--- src/rtl/length_packing_pkg.sv ---
// Shared types and constants for the length-packing controller.
// Widths are sized for a 128-bit packing window fed by words of at most 64 bits.
package length_packing_pkg;

  localparam int OUT_WIDTH = 128;
  localparam int LEN_W     = 7;
  localparam int CNT_W     = 8;
  localparam int SUM_W     = 9;
  localparam int MAX_LEN   = 64;

  typedef enum logic [1:0] {
    RUN      = 2'd0,
    WAIT_OUT = 2'd1,
    FILL     = 2'd2,
    DONE     = 2'd3
  } pk_state_e;

  // Lengths of 0 or above MAX_LEN carry no bits into the window.
  function automatic logic len_legal(input logic [LEN_W-1:0] len);
    return (len != {LEN_W{1'b0}}) && (len <= LEN_W'(MAX_LEN));
  endfunction

endpackage

--- src/rtl/length_packing_acc.sv ---
// Window occupancy arithmetic: adds a word length to the fill count and
// classifies the result as partial, exactly full, or spilling over.
module length_packing_acc
  import length_packing_pkg::*;
#(
  parameter int OUT_WIDTH = length_packing_pkg::OUT_WIDTH,
  parameter int LEN_W     = length_packing_pkg::LEN_W
) (
  input  logic [CNT_W-1:0] cnt_i,
  input  logic [LEN_W-1:0] len_i,
  output logic [CNT_W-1:0] next_cnt_o,
  output logic             full_o,
  output logic             split_o,
  output logic [CNT_W-1:0] push_amount_o
);

  localparam logic [SUM_W-1:0] WIN = SUM_W'(OUT_WIDTH);

  logic [SUM_W-1:0] sum_s;
  logic [SUM_W-1:0] over_s;

  // Nine-bit sum so a spill past the window is never truncated.
  always_comb begin
    sum_s         = {1'b0, cnt_i} + SUM_W'(len_i);
    over_s        = sum_s - WIN;
    full_o        = (sum_s == WIN);
    split_o       = (sum_s > WIN);
    next_cnt_o    = {CNT_W{1'b0}};
    push_amount_o = {CNT_W{1'b0}};
    if (sum_s > WIN) begin
      next_cnt_o    = over_s[CNT_W-1:0];
      push_amount_o = over_s[CNT_W-1:0];
    end else if (sum_s == WIN) begin
      next_cnt_o    = {CNT_W{1'b0}};
    end else begin
      next_cnt_o    = sum_s[CNT_W-1:0];
    end
  end

endmodule

--- src/rtl/length_packing_ctrl.sv ---
// Length-packing sequencer: tracks window occupancy and drives the registered
// store/shift/output/split/fill/done controls of the packing datapath.
module length_packing_ctrl
  import length_packing_pkg::*;
#(
  parameter int OUT_WIDTH = length_packing_pkg::OUT_WIDTH,
  parameter int LEN_W     = length_packing_pkg::LEN_W
) (
  input  logic             i_clk,
  input  logic             i_reset,
  input  logic             i_valid,
  input  logic [LEN_W-1:0] i_total_length,
  input  logic             i_last,
  input  logic             i_out_ready,
  output logic             o_ready,
  output logic             o_store_flag,
  output logic [7:0]       o_shift_amount,
  output logic             o_output_flag,
  output logic             o_stop_flag,
  output logic             o_push_flag,
  output logic [7:0]       o_push_amount,
  output logic             o_fill_flag,
  output logic             o_fill_ctrl,
  output logic             o_done_flag,
  output logic             o_finish_final,
  output logic [7:0]       o_fill_count
);

  pk_state_e        state_q, state_d;
  logic [CNT_W-1:0] cnt_q, cnt_d;
  logic             pend_q, pend_d;
  logic             last_q, last_d;
  logic             finish_q, finish_d;
  logic             ready_q, ready_d;
  logic             store_q, store_d;
  logic [CNT_W-1:0] shift_q, shift_d;
  logic             output_q, output_d;
  logic             stop_q, stop_d;
  logic             push_q, push_d;
  logic [CNT_W-1:0] pamt_q, pamt_d;
  logic             fill_q, fill_d;
  logic             fill_ctrl_q, fill_ctrl_d;
  logic             done_q, done_d;

  logic             accept_s;
  logic             legal_s;
  logic [LEN_W-1:0] eff_len_s;
  logic [CNT_W-1:0] acc_next_s;
  logic             acc_full_s;
  logic             acc_split_s;
  logic [CNT_W-1:0] acc_pamt_s;
  logic             due_s;

  // Illegal lengths are folded to zero so they cost no window bits.
  always_comb begin
    accept_s = i_valid && ready_q;
    legal_s  = len_legal(i_total_length);
    if (legal_s) begin
      eff_len_s = i_total_length;
    end else begin
      eff_len_s = {LEN_W{1'b0}};
    end
    due_s = acc_full_s || acc_split_s;
  end

  length_packing_acc #(
    .OUT_WIDTH (OUT_WIDTH),
    .LEN_W     (LEN_W)
  ) u_acc (
    .cnt_i         (cnt_q),
    .len_i         (eff_len_s),
    .next_cnt_o    (acc_next_s),
    .full_o        (acc_full_s),
    .split_o       (acc_split_s),
    .push_amount_o (acc_pamt_s)
  );

  // Next-state and next-output decode; every flag is registered below.
  always_comb begin
    state_d     = state_q;
    cnt_d       = cnt_q;
    pend_d      = pend_q;
    last_d      = last_q;
    finish_d    = finish_q;
    store_d     = 1'b0;
    shift_d     = {CNT_W{1'b0}};
    output_d    = 1'b0;
    stop_d      = 1'b0;
    push_d      = 1'b0;
    pamt_d      = {CNT_W{1'b0}};
    fill_d      = 1'b0;
    fill_ctrl_d = 1'b0;
    done_d      = 1'b0;
    case (state_q)
      RUN: begin
        if (accept_s) begin
          store_d  = legal_s;
          if (legal_s) begin
            shift_d = cnt_q;
          end else begin
            shift_d = {CNT_W{1'b0}};
          end
          output_d = due_s;
          stop_d   = acc_split_s;
          push_d   = acc_split_s;
          pamt_d   = acc_pamt_s;
          cnt_d    = acc_next_s;
          last_d   = i_last && due_s && !i_out_ready;
          finish_d = i_last && due_s && (acc_next_s == {CNT_W{1'b0}});
          if (due_s && !i_out_ready) begin
            pend_d  = 1'b1;
            state_d = WAIT_OUT;
          end else if (i_last) begin
            if (acc_next_s != {CNT_W{1'b0}}) begin
              state_d = FILL;
            end else begin
              state_d = DONE;
            end
          end else begin
            state_d = RUN;
          end
        end else begin
          state_d = RUN;
        end
      end
      WAIT_OUT: begin
        if (i_out_ready) begin
          pend_d   = 1'b0;
          output_d = 1'b0;
          last_d   = 1'b0;
          if (last_q) begin
            if (cnt_q != {CNT_W{1'b0}}) begin
              state_d = FILL;
            end else begin
              state_d = DONE;
            end
          end else begin
            state_d = RUN;
          end
        end else begin
          output_d = 1'b1;
        end
      end
      FILL: begin
        fill_d      = 1'b1;
        fill_ctrl_d = 1'b1;
        output_d    = 1'b1;
        finish_d    = 1'b1;
        shift_d     = cnt_q;
        if (i_out_ready) begin
          cnt_d   = {CNT_W{1'b0}};
          state_d = DONE;
        end else begin
          state_d = FILL;
        end
      end
      DONE: begin
        done_d   = 1'b1;
        finish_d = 1'b1;
        state_d  = RUN;
      end
      default: begin
        state_d  = RUN;
        cnt_d    = {CNT_W{1'b0}};
        pend_d   = 1'b0;
        last_d   = 1'b0;
        finish_d = 1'b0;
      end
    endcase
    ready_d = (state_d == RUN) && !pend_d;
  end

  // State and output registers; reset drops everything including o_ready.
  always_ff @(posedge i_clk or negedge i_reset) begin
    if (!i_reset) begin
      state_q     <= RUN;
      cnt_q       <= {CNT_W{1'b0}};
      pend_q      <= 1'b0;
      last_q      <= 1'b0;
      finish_q    <= 1'b0;
      ready_q     <= 1'b0;
      store_q     <= 1'b0;
      shift_q     <= {CNT_W{1'b0}};
      output_q    <= 1'b0;
      stop_q      <= 1'b0;
      push_q      <= 1'b0;
      pamt_q      <= {CNT_W{1'b0}};
      fill_q      <= 1'b0;
      fill_ctrl_q <= 1'b0;
      done_q      <= 1'b0;
    end else begin
      state_q     <= state_d;
      cnt_q       <= cnt_d;
      pend_q      <= pend_d;
      last_q      <= last_d;
      finish_q    <= finish_d;
      ready_q     <= ready_d;
      store_q     <= store_d;
      shift_q     <= shift_d;
      output_q    <= output_d;
      stop_q      <= stop_d;
      push_q      <= push_d;
      pamt_q      <= pamt_d;
      fill_q      <= fill_d;
      fill_ctrl_q <= fill_ctrl_d;
      done_q      <= done_d;
    end
  end

  assign o_ready        = ready_q;
  assign o_store_flag   = store_q;
  assign o_shift_amount = shift_q;
  assign o_output_flag  = output_q;
  assign o_stop_flag    = stop_q;
  assign o_push_flag    = push_q;
  assign o_push_amount  = pamt_q;
  assign o_fill_flag    = fill_q;
  assign o_fill_ctrl    = fill_ctrl_q;
  assign o_done_flag    = done_q;
  assign o_finish_final = finish_q;
  assign o_fill_count   = cnt_q;

endmodule

--- config.mk ---
export PLATFORM = asap7
export DESIGN_NAME = length_packing_ctrl
export DESIGN_NICKNAME = d
export VERILOG_FILES = /design/src/rtl/length_packing_pkg.sv /design/src/rtl/length_packing_acc.sv /design/src/rtl/length_packing_ctrl.sv
export SDC_FILE = /design/constraint.sdc
export NUM_CORES = 1
export LEC_CHECK = 0
export ABC_CLOCK_PERIOD_IN_PS = 250
export BUFFER_PORTS_ARGS = -buffer_cell BUFx4_ASAP7_75t_R
export CORE_MARGIN = 0.75
export CORE_UTILIZATION = 51
export CORNER = BC
export CTS_CLUSTER_DIAMETER = 30
export DETAILED_ROUTE_END_ITERATION = 7
export PLACE_DENSITY = 0.87
export RECOVER_POWER = 25
export SYNTH_ARGS = -nofsm -noshare
export SYNTH_HDL_FRONTEND = slang
export SYNTH_SLANG_ARGS = --single-unit
--- constraint.sdc ---
# times in ps, capacitances in fF
create_clock -name i_clk -period 250 [get_ports i_clk]
set_input_delay 12.5 -clock i_clk [delete_from_list [all_inputs] [get_ports i_clk]]
set_output_delay 12.5 -clock i_clk [all_outputs]
set_load 2 [all_outputs]
== After elaboration in Yosys (flattened, before gate mapping) ==
Index checks and enable logic that the tools add are counted.

* Register bits: 35
* Input bits: 12
* Output and inout port bits: 33
* Word-level logic and storage cells: 86

* Add/sub/neg operators: 2
* Order comparisons: 2
* Eq/ne operators: 7
* Multiplexer cells: 39
* Reduce and logical (&&, ||, !) cells: 23

{| class="wikitable"
|+ Operator list
! kind !! count
|-
| two-way mux 8 bit || 9
|-
| case mux 8 bit (2 select lines) || 2
|-
| two-way mux 1 bit || 17
|-
| nonzero test 8 bit || 2
|-
| two-way mux 2 bit || 5
|-
| adder 8 x 7 -> 9 bit || 1
|-
| == test 9 x 8 -> 1 bit (second input constant) || 1
|-
| greater-than comparator 9 x 8 -> 1 bit (second input constant) || 1
|-
| zero test 8 bit || 1
|-
| case mux 2 bit (4 select lines) || 1
|-
| subtractor 8 bit (second input constant) || 1
|-
| <= comparator 7 bit (second input constant) || 1
|-
| logical AND 1 bit || 7
|-
| two-way mux 7 bit || 1
|-
| nonzero test 7 bit || 1
|-
| inequality test 2 bit (second input constant) || 3
|-
| case mux 1 bit (2 select lines) || 3
|-
| AND reduction 3 bit || 2
|-
| nonzero test 2 bit || 3
|-
| == test 2 bit (second input constant) || 2
|-
| zero test 2 bit || 2
|-
| case mux 1 bit (3 select lines) || 1
|-
| == test 2 x 1 -> 1 bit (second input constant) || 1
|-
| zero test 1 bit || 2
|-
| other kinds (3) || 3
|}

== Depth between registers and ports, before layout ==
Gate-level depths: netlist (run 1).

* Depth in word-level cells: 15
* Depth in mapped cells: 13
* Gate-level depth less buffers: 10

== Hierarchy ==
A second synthesis (run 1) with hierarchy kept.

* Cells, all modules: 198
* Area, all modules: 28.970 um^2

{| class="wikitable"
|+ Modules (own cells, without submodules)
! module !! instances !! cells an instance !! area an instance (um^2)
|-
| length_packing_ctrl || 1 || 152 || 23.445
|-
| length_packing_acc || 1 || 46 || 5.526
|}

== Worst setup path after synthesis (run 1) ==
Ideal clock, no wire load.

* Path kind: input port to flip-flop
* Start point: input port i_total_length[6]
* End point: register finish_q, in the netlist o_finish_final
* Setup time: 15.3 ps
* Arrival time: 261.7 ps
* Required time: 234.7 ps
* Slack: -27.0 ps
* Stages on the path: 13
* Buffers on the path: 3
* Path through: BUFx6f INVx6 BUFx2 NAND2x1 FAx1 BUFx2 AND2x2 OA21x2 OA31x2 AO221x1 XNOR2x1 OR5x2 OAI21x1

* Longest elaborated chain between the ends: 11
* Elaborated cells between the ends (all ways): 16

{| class="wikitable"
|+ Ends and longest elaborated chain
! item !! line !! text
|-
| from (decl) || length_packing_ctrl.sv:12 || <nowiki>input logic [LEN_W-1:0] i_total_length,</nowiki>
|-
| <= comparator 7 bit or nonzero test 7 bit (tied branches) || length_packing_pkg.sv:20 || <nowiki>return (len != {LEN_W{1'b0}}) && (len <= LEN_W'(MAX_LEN));</nowiki>
|-
| logical AND 1 bit || length_packing_pkg.sv:20 ||
|-
| two-way mux 7 bit (*) || length_packing_ctrl.sv:58 || <nowiki>if (legal_s) begin</nowiki>
|-
| adder 8 x 7 -> 9 bit (*) || length_packing_acc.sv:24 || <nowiki>sum_s = {1'b0, cnt_i} + SUM_W'(len_i);</nowiki>
|-
| parallel branches: the longest is 4 deep, another holds subtractor 8 bit || -- ||
|-
| logical AND 1 bit (*) || length_packing_ctrl.sv:109 || <nowiki>finish_d = i_last && due_s && (acc_next_s == {CNT_W{1'b0}});</nowiki>
|-
| two-way mux 1 bit (*) || length_packing_ctrl.sv:96 || <nowiki>if (accept_s) begin</nowiki>
|-
| case mux 1 bit (2 select lines) (*) || length_packing_ctrl.sv:94 || <nowiki>case (state_q)</nowiki>
|-
| to (signal assigned) || length_packing_ctrl.sv:196 || <nowiki>finish_q <= finish_d;</nowiki>
|-
| to (decl) || length_packing_ctrl.sv:33 || <nowiki>logic finish_q, finish_d;</nowiki>
|}

Mark *: on every way between the ends. The select of a mux whose other input is x is not followed.
A chain may end at the register's enable or synchronous reset.

== Final worst setup path (run 1) ==
* Start point: register cnt_q[0], in the netlist o_fill_count[0]
* End point: register finish_q, in the netlist o_finish_final

* Longest elaborated chain between the ends: 8
* Elaborated cells between the ends (all ways): 12

{| class="wikitable"
|+ Ends and longest elaborated chain
! item !! line !! text
|-
| from (decl) || length_packing_ctrl.sv:30 || <nowiki>logic [CNT_W-1:0] cnt_q, cnt_d;</nowiki>
|-
| from (signal assigned) || length_packing_ctrl.sv:177 || <nowiki>cnt_q <= {CNT_W{1'b0}};</nowiki>
|-
| from (signal assigned) || length_packing_ctrl.sv:193 || <nowiki>cnt_q <= cnt_d;</nowiki>
|-
| adder 8 x 7 -> 9 bit (*) || length_packing_acc.sv:24 ||
|-
| parallel branches: the longest is 4 deep, another holds subtractor 8 bit || -- ||
|-
| logical AND 1 bit (*) || length_packing_ctrl.sv:109 ||
|-
| two-way mux 1 bit (*) || length_packing_ctrl.sv:96 ||
|-
| case mux 1 bit (2 select lines) (*) || length_packing_ctrl.sv:94 ||
|}

Marked as above.

==> results of run 1 <==
[state kept, by name, indices dropped and copies added, names as in the netlist]
name / count
state_q: 2
o_push_flag: 1
o_finish_final: 1
o_done_flag: 1
o_fill_count: 8
o_output_flag: 1
o_ready: 1
pend_q: 1
o_fill_ctrl: 1
o_push_amount: 8
o_store_flag: 1
last_q: 1
o_shift_amount: 8
[metrics by stage]
step / setup slack [ps] / setup TNS (ps) / area [sq um] / cells
after floorplan: -19.1 / -97.7 / 34.1 / 265
after global placement: -15.9 / -81.1 / 40.8 / 373
after detailed placement: -21.8 / -121 / 40.8 / 373
after global routing: -31.2 / -177 / 42.1 / 388
final: -22.8 / -118 / 42.1 / 388
after CTS: -21.7 / -118 / 42.0 / 386
[layout by cell type, fill, tap and decap left out, types with 2 or more instances in the layout]
master	count
OR2x2	5
AND3x2	3
AO21x1	13
OA21x2	11
BUFx2	9
TIEHIx1	35
INVx3	2
AO221x1	4
OA211x2	2
OR4x1	4
OAI21x1	7
AO32x1	2
XNOR2x1	2
MAJx2	2
NAND3x1	3
AND2x2	11
BUFx3	22
DFFASRHQNx1	35
OR5x1	2
BUFx4	44
AND4x1	5
NOR2x1	18
INVx2	4
OA31x2	4
AOI211x1	2
OR3x1	5
INVx1	34
NAND2x1	6
XNOR2x2	7
AND3x1	8
[tightest hold or removal path, stage by stage]
cell	delay [ps]
BUFx2	10
BUFx4	17
NAND3x1	9
OAI21x1	6
[where the power goes]
group	switching [mW]	internal, mW
combinational	0.276	0.274
sequential	0.0374	0.216
clock	0.0770	0.0598
total	0.390	0.549
[cells in the mapped netlist (all sizes together) (2+ instances only)]
cell        n
AND2       12
AND3       11
AND4        5
AO21       13
AO221       4
AO32        2
AOI211      2
BUF        14
DFFASRHQN  35
INV        41
MAJ         2
NAND2       7
NAND3       3
NOR2       18
OA21       11
OA211       2
OA31        4
OAI21       7
OR2         5
OR3         5
OR4         4
OR5         3
XNOR2       9
[area by class of cell]
cell class,instances,area [sq um],share of cell area
multi-input cells,140,16.0,0.380
flip-flops and latches,35,13.3,0.315
inverters,41,2.00,0.0474
well taps,58,1.69,0.0401
tie cells,35,1.53,0.0363
clock buffers,6,0.598,0.0142
repair buffers,71,6.85,0.163
clock inverters,2,0.175,0.00415
[timing repair]
item,CTS,global route
cloned,0,0
gates resized for setup,2,0
hold buffers,4,0
pin swaps,4,6
endpoints found under the hold margin,37,0
endpoints found under the setup margin,8,10
setup buffers,1,2
[worst paths after layout]
check,startpoint,endpoint,slack [ps],cells past startpoint
setup / recovery,o_fill_count[0],o_finish_final,-23,10
hold / removal,i_last,o_finish_final,3,4
setup reg to reg,o_fill_count[0],o_finish_final,-23,10
hold reg to reg,pend_q,pend_q,46,2
max in group asynchronous,i_reset,o_shift_amount[1],206,3
min in group asynchronous,i_reset,last_q,13,3
[routing by layer]
metal	GRT usage	up-vias
M7	0	-
M6	0	0
M5	0.0255	0
M4	0.0216	16
M3	0.176	153
M2	0.198	1242
M1	-	926
[cells by family (layout without fill, tap and decap cells)]
group | after synthesis | after routing | share of synthesized area
DFF | 35 | 35 | 0.408
buffers and inverters | 55 | 120 | 0.100
AOI/OAI and AO/OA | 53 | 53 | 0.208
and+or+nand+nor | 74 | 74 | 0.218
other | 1 | 35 | 0.00134
adders and majority gates | 3 | 3 | 0.0143
xor gates and xnor gates | 10 | 10 | 0.0502
==> results.cfg, run 1 <==
[die]
die_x_microns = 9.49
die_y_microns = 9.49
dieArea_sq_um = 90.0
rows = 29
initial_core_util = 0.524
ioPinCount = 45
core_sq_um = 62.2

[yosys]
yosysSeqAreaShare = 0.408
synth_largest_area_cell = DFFASRHQNx1
ys_ff_latch = 35
yosys.area.top_type_share = 0.408
synth.distinct_cells = 45
async_flop_share = 1.00
synth.area.top_cells = DFFASRHQNx1, NOR2x1, INVx1
syn_area_sq_um = 32.5
ys.flop_type = DFFASRHQNx1
synthCells = 231
syn_area_per_cell_sq_um = 0.141
yosysWarnings = 1

[route]
drc = 0
wl_m2_microns = 220
drt-total-wl_microns = 597
dr.first_iter.drc_count = 19
ant_nets = 0
vias = 2337
wire_per_inst_microns = 1.54
wl_m3_microns = 297
dr.max_layer_used = M5
via_per_inst = 6.02
drtPass1Iterations = 4
wl_m4_microns = 65

[timing]
skew_ps = 3.93
slew_viol_final = 0
hold_viol_final = 0
relSlewSlack = 0.638
max_clock_freq_mhz = 3670
rsz0062_at_grt = yes
fin_crit_sh = 1.09
holdWs_ps = 2.81
worst_slack_ps = -22.8
fin_crit_ps = 273
tightest_slew_ps = 116
setup_violations = 7

[clock_tree]
htreeDepth = 2
cts_root_buf = BUFx2
cts_tree = done
cts-buffers-inserted = 5
clock_latency_ps = 39
clockBufferDepth = 2
clk_pin_slew_ps = 27
cts.sinks = 35

[setup_path]
cpMaxStageDelayCell = OR5x2
critPathKind = flop to flop
crit_fanout = 5
cp.required_ps = 276
start_kind = flop
cp.buffers_inverters = 2
cp-end-kind = flop
cp_top_family = compound AO/OA/AOI/OAI gates
critical_path_arrival_ps = 299
cp_common_cell = AO32x1
path_cells = OR3x1 > FAx1 > BUFx3 > BUFx6f > AO32x1 > AO32x1 > AO221x1 > XNOR2x1 > OR5x2 > OAI21x1
slowest_delay_ps = 47

[cells_and_area]
diodes = 0
nFillCells = 311
fin_nets = 342
syn_to_final_growth_pct = 29.5
fin_util = 0.678
layout-drive-gt1-share = 0.424

[grt]
grt_max_degree = 36
grt_overflow = 0
grt_pass1_vias = 2220
grt.total_usage = 0.0866
grt_pass1_wl_microns = 991

[placed_design]
port_buffers = 44
gp_congestion = 0.545
place_hpwl_microns = 478

[outcome]
status = finished, violations left
violations = setup timing

[power_and_ir_drop]
peakVddDrop_v = 0.00394
fin_total_pwr_uw = 939
p_leak_nw = 22.6
power.density_mw_per_mm2 = 22300

[hold_path]
hold_class = primary input to flop

[run]
maxCapViolCount = 0
(Power assumes the default switching activity.)
==> run 2: changes to the inputs <==
--- a/config.mk
+++ b/config.mk
@@ -7,8 +7,10 @@
 export LEC_CHECK = 0
 export ABC_CLOCK_PERIOD_IN_PS = 250
 export BUFFER_PORTS_ARGS = -buffer_cell BUFx4_ASAP7_75t_R
+export CELL_PAD_IN_SITES_DETAIL_PLACEMENT = 2
+export CELL_PAD_IN_SITES_GLOBAL_PLACEMENT = 2
 export CORE_MARGIN = 0.75
-export CORE_UTILIZATION = 51
+export CORE_UTILIZATION = 34
 export CORNER = BC
 export CTS_CLUSTER_DIAMETER = 30
 export DETAILED_ROUTE_END_ITERATION = 7
==> results.cfg, run 2 (synthesis results as in run 1) <==
[outcome]
status = finished, violations left
violations = setup timing

[setup_path]
cpMaxStageDelayCell = DFFASRHQNx1
crit_fanout = 8
start_kind = flop
critPathKind = flop to flop
cp_top_family = simple AND/OR/NAND/NOR gates
slowest_delay_ps = 47
critical_path_arrival_ps = 297
path_cells = OR3x1 > FAx1 > BUFx3 > OR2x2 > AND3x1 > OA31x2 > AO221x1 > XNOR2x1 > OR5x2 > OAI21x1
cp-end-kind = flop
cp.buffers_inverters = 1
cp.required_ps = 277
rrSetupSlack_ps = -20

[grt]
grt.total_usage = 0.0795
grt_pass1_wl_microns = 1250
grt_max_degree = 36
grt_overflow = 0
grt_pass1_vias = 2532

[clock_tree]
cts.sinks = 35
cts_root_buf = BUFx2
clock_latency_ps = 40
cts_tree = done
cts-buffers-inserted = 5
htreeDepth = 2
clk_pin_slew_ps = 27
clockBufferDepth = 2

[die]
die_x_microns = 11.3
dieArea_sq_um = 127
ioPinCount = 45
die_y_microns = 11.3
rows = 36
initial_core_util = 0.343
core_sq_um = 95.0

[cells_and_area]
fin_util = 0.453
diodes = 0
layout-drive-gt1-share = 0.433
syn_to_final_growth_pct = 32.3
fin_nets = 347
fin_area_sq_um = 43.1
final-instance-count-excl-fill = 407
layout_common_cells = BUFx4, DFFASRHQNx1, TIEHIx1, INVx1, BUFx3
mostFrequentLayoutCell = BUFx4

[placed_design]
pre_cts_ws_ps = -17.1
gp_congestion = 0.562
place_hpwl_microns = 627
port_buffers = 44
placed_cells = 392
place_area_sq_um = 41.6

[route]
dr.first_iter.drc_count = 54
drc = 0
drt-total-wl_microns = 790
dr.max_layer_used = M5
via_per_inst = 6.07
ant_nets = 0
wl_m4_microns = 59
wl_m3_microns = 418
wire_per_inst_microns = 1.94
vias = 2470
wl_m2_microns = 288
drtPass1Iterations = 3

[timing]
skew_ps = 4.14
relSlewSlack = 0.630
hold_viol_final = 0
worst_slack_ps = -20.1
setup_violations = 8
max_clock_freq_mhz = 3700
tightest_slew_ps = 118
rsz0062_at_grt = yes
fin_crit_ps = 270
fin_crit_sh = 1.08
slew_viol_final = 0

[power_and_ir_drop]
peakVddDrop_v = 0.00422
power.internal_uw = 561
p_seq_frac = 0.267
switching_share = 0.421
power.density_mw_per_mm2 = 22500
p_leak_nw = 23.0
p_clk_frac = 0.144
comb_power_share = 0.589
p_sw_uw = 408

[run]
maxCapViolCount = 0

[hold_path]
hold_class = primary input to flop
run 2: changes by cell type in the layout (fill, tap and decap cells not counted), sizes merged:
cell / delta
BUF: +5
run 2: worst paths after layout:
path / from / endpoint / cells past startpoint
hold / removal: i_last / o_finish_final / 4
min in group asynchronous: i_reset / state_q[1] / 3
setup reg to reg: o_fill_count[0] / o_finish_final / 10
max in group asynchronous: i_reset / o_shift_amount[2] / 3
hold reg to reg: pend_q / pend_q / 2
setup / recovery: o_fill_count[0] / o_finish_final / 10
run 2: through the flow:
step	total power, mW	hold slack, ps	setup TNS (ps)
finish	0.969	3.54	-118
global route	1.00	2.75	-169
CTS	0.968	2.95	-109
detailed placement	0.819	25.3	-85.8
global placement	0.809	24.7	-54.0
floorplan	0.646	-4.40	-97.7
run 2: metal layers:
metal	track usage	vias up
M7	0	-
M1	-	937
M6	0	0
M4	0.0149	23
M2	0.169	1389
M3	0.175	121
M5	0.0242	0
run 2: power groups by stage:
stage | Sequential (mW) | Combinational, mW | Clock, mW
floorplan | 0.252 | 0.394 | 0
global placement | 0.263 | 0.546 | 0
detailed placement | 0.264 | 0.555 | 0
CTS | 0.259 | 0.569 | 0.140
global route | 0.262 | 0.595 | 0.146
finish | 0.259 | 0.571 | 0.139
run 2: tightest hold or removal path: stages:
cell and delay [ps]:
BUFx2 10, BUFx4 18, NAND3x1 10, OAI21x1 7
run 2: final cells by class:
class	instances	area (sq um)
Clock inverter	2	0.175
Timing Repair Buffer	76	7.29
Multi-Input combinational cell	140	16.1
Tap cell	72	2.10
Sequential cell	35	13.3
Fill cell	616	51.9
Tie cell	35	1.53
Inverter	41	2.01
Clock buffer	6	0.598
run 2: what timing repair did:
action / 4_1_cts / 5_1_grt
hold endpoints to repair: 37 / 0
setup buffers: 2 / 3
hold buffers: 4 / 0
pin swaps: 6 / 4
gates resized for setup: 4 / 0
endpoints found under the setup margin: 8 / 15
==> run 3: changes to the inputs <==
--- a/config.mk
+++ b/config.mk
@@ -6,7 +6,7 @@
 export NUM_CORES = 1
 export LEC_CHECK = 0
 export ABC_CLOCK_PERIOD_IN_PS = 250
-export BUFFER_PORTS_ARGS = -buffer_cell BUFx4_ASAP7_75t_R
+export BUFFER_PORTS_ARGS = -buffer_cell BUFx2_ASAP7_75t_R
 export CELL_PAD_IN_SITES_DETAIL_PLACEMENT = 2
 export CELL_PAD_IN_SITES_GLOBAL_PLACEMENT = 2
 export CORE_MARGIN = 0.75
==> results.cfg, run 3 (synthesis results as in run 1) <==
[power_and_ir_drop]
p_clk_frac = 0.148
switching_share = 0.430
peakVddDrop_v = 0.00384
p_leak_nw = 21.3
comb_power_share = 0.575
p_sw_uw = 405
power.density_mw_per_mm2 = 22600
p_seq_frac = 0.277
power.internal_uw = 537

[timing]
tightest_slew_ps = 124
rsz0062_at_grt = yes
max_clock_freq_mhz = 3640
timing.setup.tns_ps = -136
slew_viol_final = 0
setup_violations = 8
fin_crit_sh = 1.10
fin_crit_ps = 275
worst_slack_ps = -24.7
hold_viol_final = 0
relSlewSlack = 0.612
skew_ps = 4.46
holdWs_ps = 1.34

[placed_design]
place_hpwl_microns = 601
port_buffers = 44
place_area_sq_um = 40.3
gp_congestion = 0.567

[setup_path]
critical_path_arrival_ps = 300
critPathKind = flop to flop
cp.required_ps = 276
crit_fanout = 8
start_kind = flop
cp-end-kind = flop

[cells_and_area]
nFillCells = 599
layout-drive-gt1-share = 0.429
syn_to_final_growth_pct = 28.0
diodes = 0
layout_common_cells = BUFx2, DFFASRHQNx1, TIEHIx1, INVx1, BUFx3
fin_nets = 345
fin_area_sq_um = 41.6
mostFrequentLayoutCell = BUFx2

[die]
ioPinCount = 45
dieArea_sq_um = 127
rows = 36
die_y_microns = 11.3
die_x_microns = 11.3
core_sq_um = 95.0
initial_core_util = 0.343

[hold_path]
hold_class = primary input to flop

[route]
wl_m2_microns = 293
drtPass1Iterations = 4
drt-total-wl_microns = 788
vias = 2471
drc = 0
ant_nets = 0
wl_m3_microns = 419
wire_per_inst_microns = 1.95
via_per_inst = 6.10
wl_m4_microns = 54
dr.first_iter.drc_count = 56

[clock_tree]
htreeDepth = 2
clockBufferDepth = 2
cts-buffers-inserted = 5
cts_tree = done
clk_pin_slew_ps = 24
cts.sinks = 35
clock_latency_ps = 40
cts_root_buf = BUFx2

[grt]
grt_overflow = 0
grt.total_usage = 0.0788
grt_max_degree = 36
grt_pass1_vias = 2404
grt_pass1_wl_microns = 1240

[run]
maxCapViolCount = 0

[outcome]
status = finished, violations left
violations = setup timing
==> run 3: per-stage QoR <==
step | std cells | util | total power [mW] | setup WS, ps
after floorplan | 265 | - | 0.646 | -19.1
after detailed placement | 392 | 0.424 | 0.793 | -20.8
after CTS | 405 | 0.439 | 0.944 | -22.8
after global placement | 392 | 0.424 | 0.783 | -12.1
after global routing | 405 | 0.438 | 0.976 | -32.0
final | 405 | 0.438 | 0.941 | -24.7
==> run 3: layout make-up <==
cell class	instances	area (sq um)	area share
Tap cell	72	2.10	0.0504
Tie cell	35	1.53	0.0368
Clock inverter	1	0.0875	0.00210
Inverter	41	2.03	0.0487
Clock buffer	7	0.714	0.0172
Timing Repair Buffer	74	5.83	0.140
Multi-Input combinational cell	140	16.1	0.386
Sequential cell	35	13.3	0.319
==> run 3: critical path, stage by stage (launching register included) <==
cell         delay (ps)
DFFASRHQNx1          47
OR3x1                29
FAx1                 18
BUFx3                22
OR2x2                18
AO211x2              20
AO221x1              25
XOR2x2               24
OR5x2                45
OAI21x1              12
==> run 3: path summary, 6_finish.rpt <==
kind	from	endpoint	slack, ps	cells after the start
min in group asynchronous	i_reset	pend_q	7	3
worst min-delay path	i_last	o_finish_final	1	4
worst max register to register	o_fill_count[0]	o_finish_final	-25	9
worst max-delay path	o_fill_count[0]	o_finish_final	-25	9
worst min register to register	pend_q	pend_q	48	2
max in group asynchronous	i_reset	o_fill_count[3]	207	3
==> run 3: what timing repair did <==
| action | in CTS | in global routing |
|---|---|---|
| gates cloned | 0 | 0 |
| setup endpoints to repair | 8 | 15 |
| setup buffers | 2 | 0 |
| pin swaps | 6 | 0 |
| hold buffers | 3 | 1 |
| endpoints found under the hold margin | 37 | 2 |
| resized for setup | 4 | 1 |
==> run 3: power by group through the flow <==
| stage | Clock [mW] | Sequential, mW | Combinational (mW) |
|---|---|---|---|
| after floorplan | 0 | 0.252 | 0.394 |
| after global placement | 0 | 0.265 | 0.518 |
| after detailed placement | 0 | 0.266 | 0.527 |
| after CTS | 0.141 | 0.261 | 0.542 |
| after global routing | 0.147 | 0.263 | 0.565 |
| final | 0.140 | 0.260 | 0.541 |
==> run 3: metal layers <==
metal,vias up,track usage,part of all wire
M7,-,0,0
M6,0,0,0
M5,0,0.0232,0.025
M4,23,0.0171,0.069
M3,106,0.170,0.53
M2,1409,0.171,0.37
M1,933,-,-
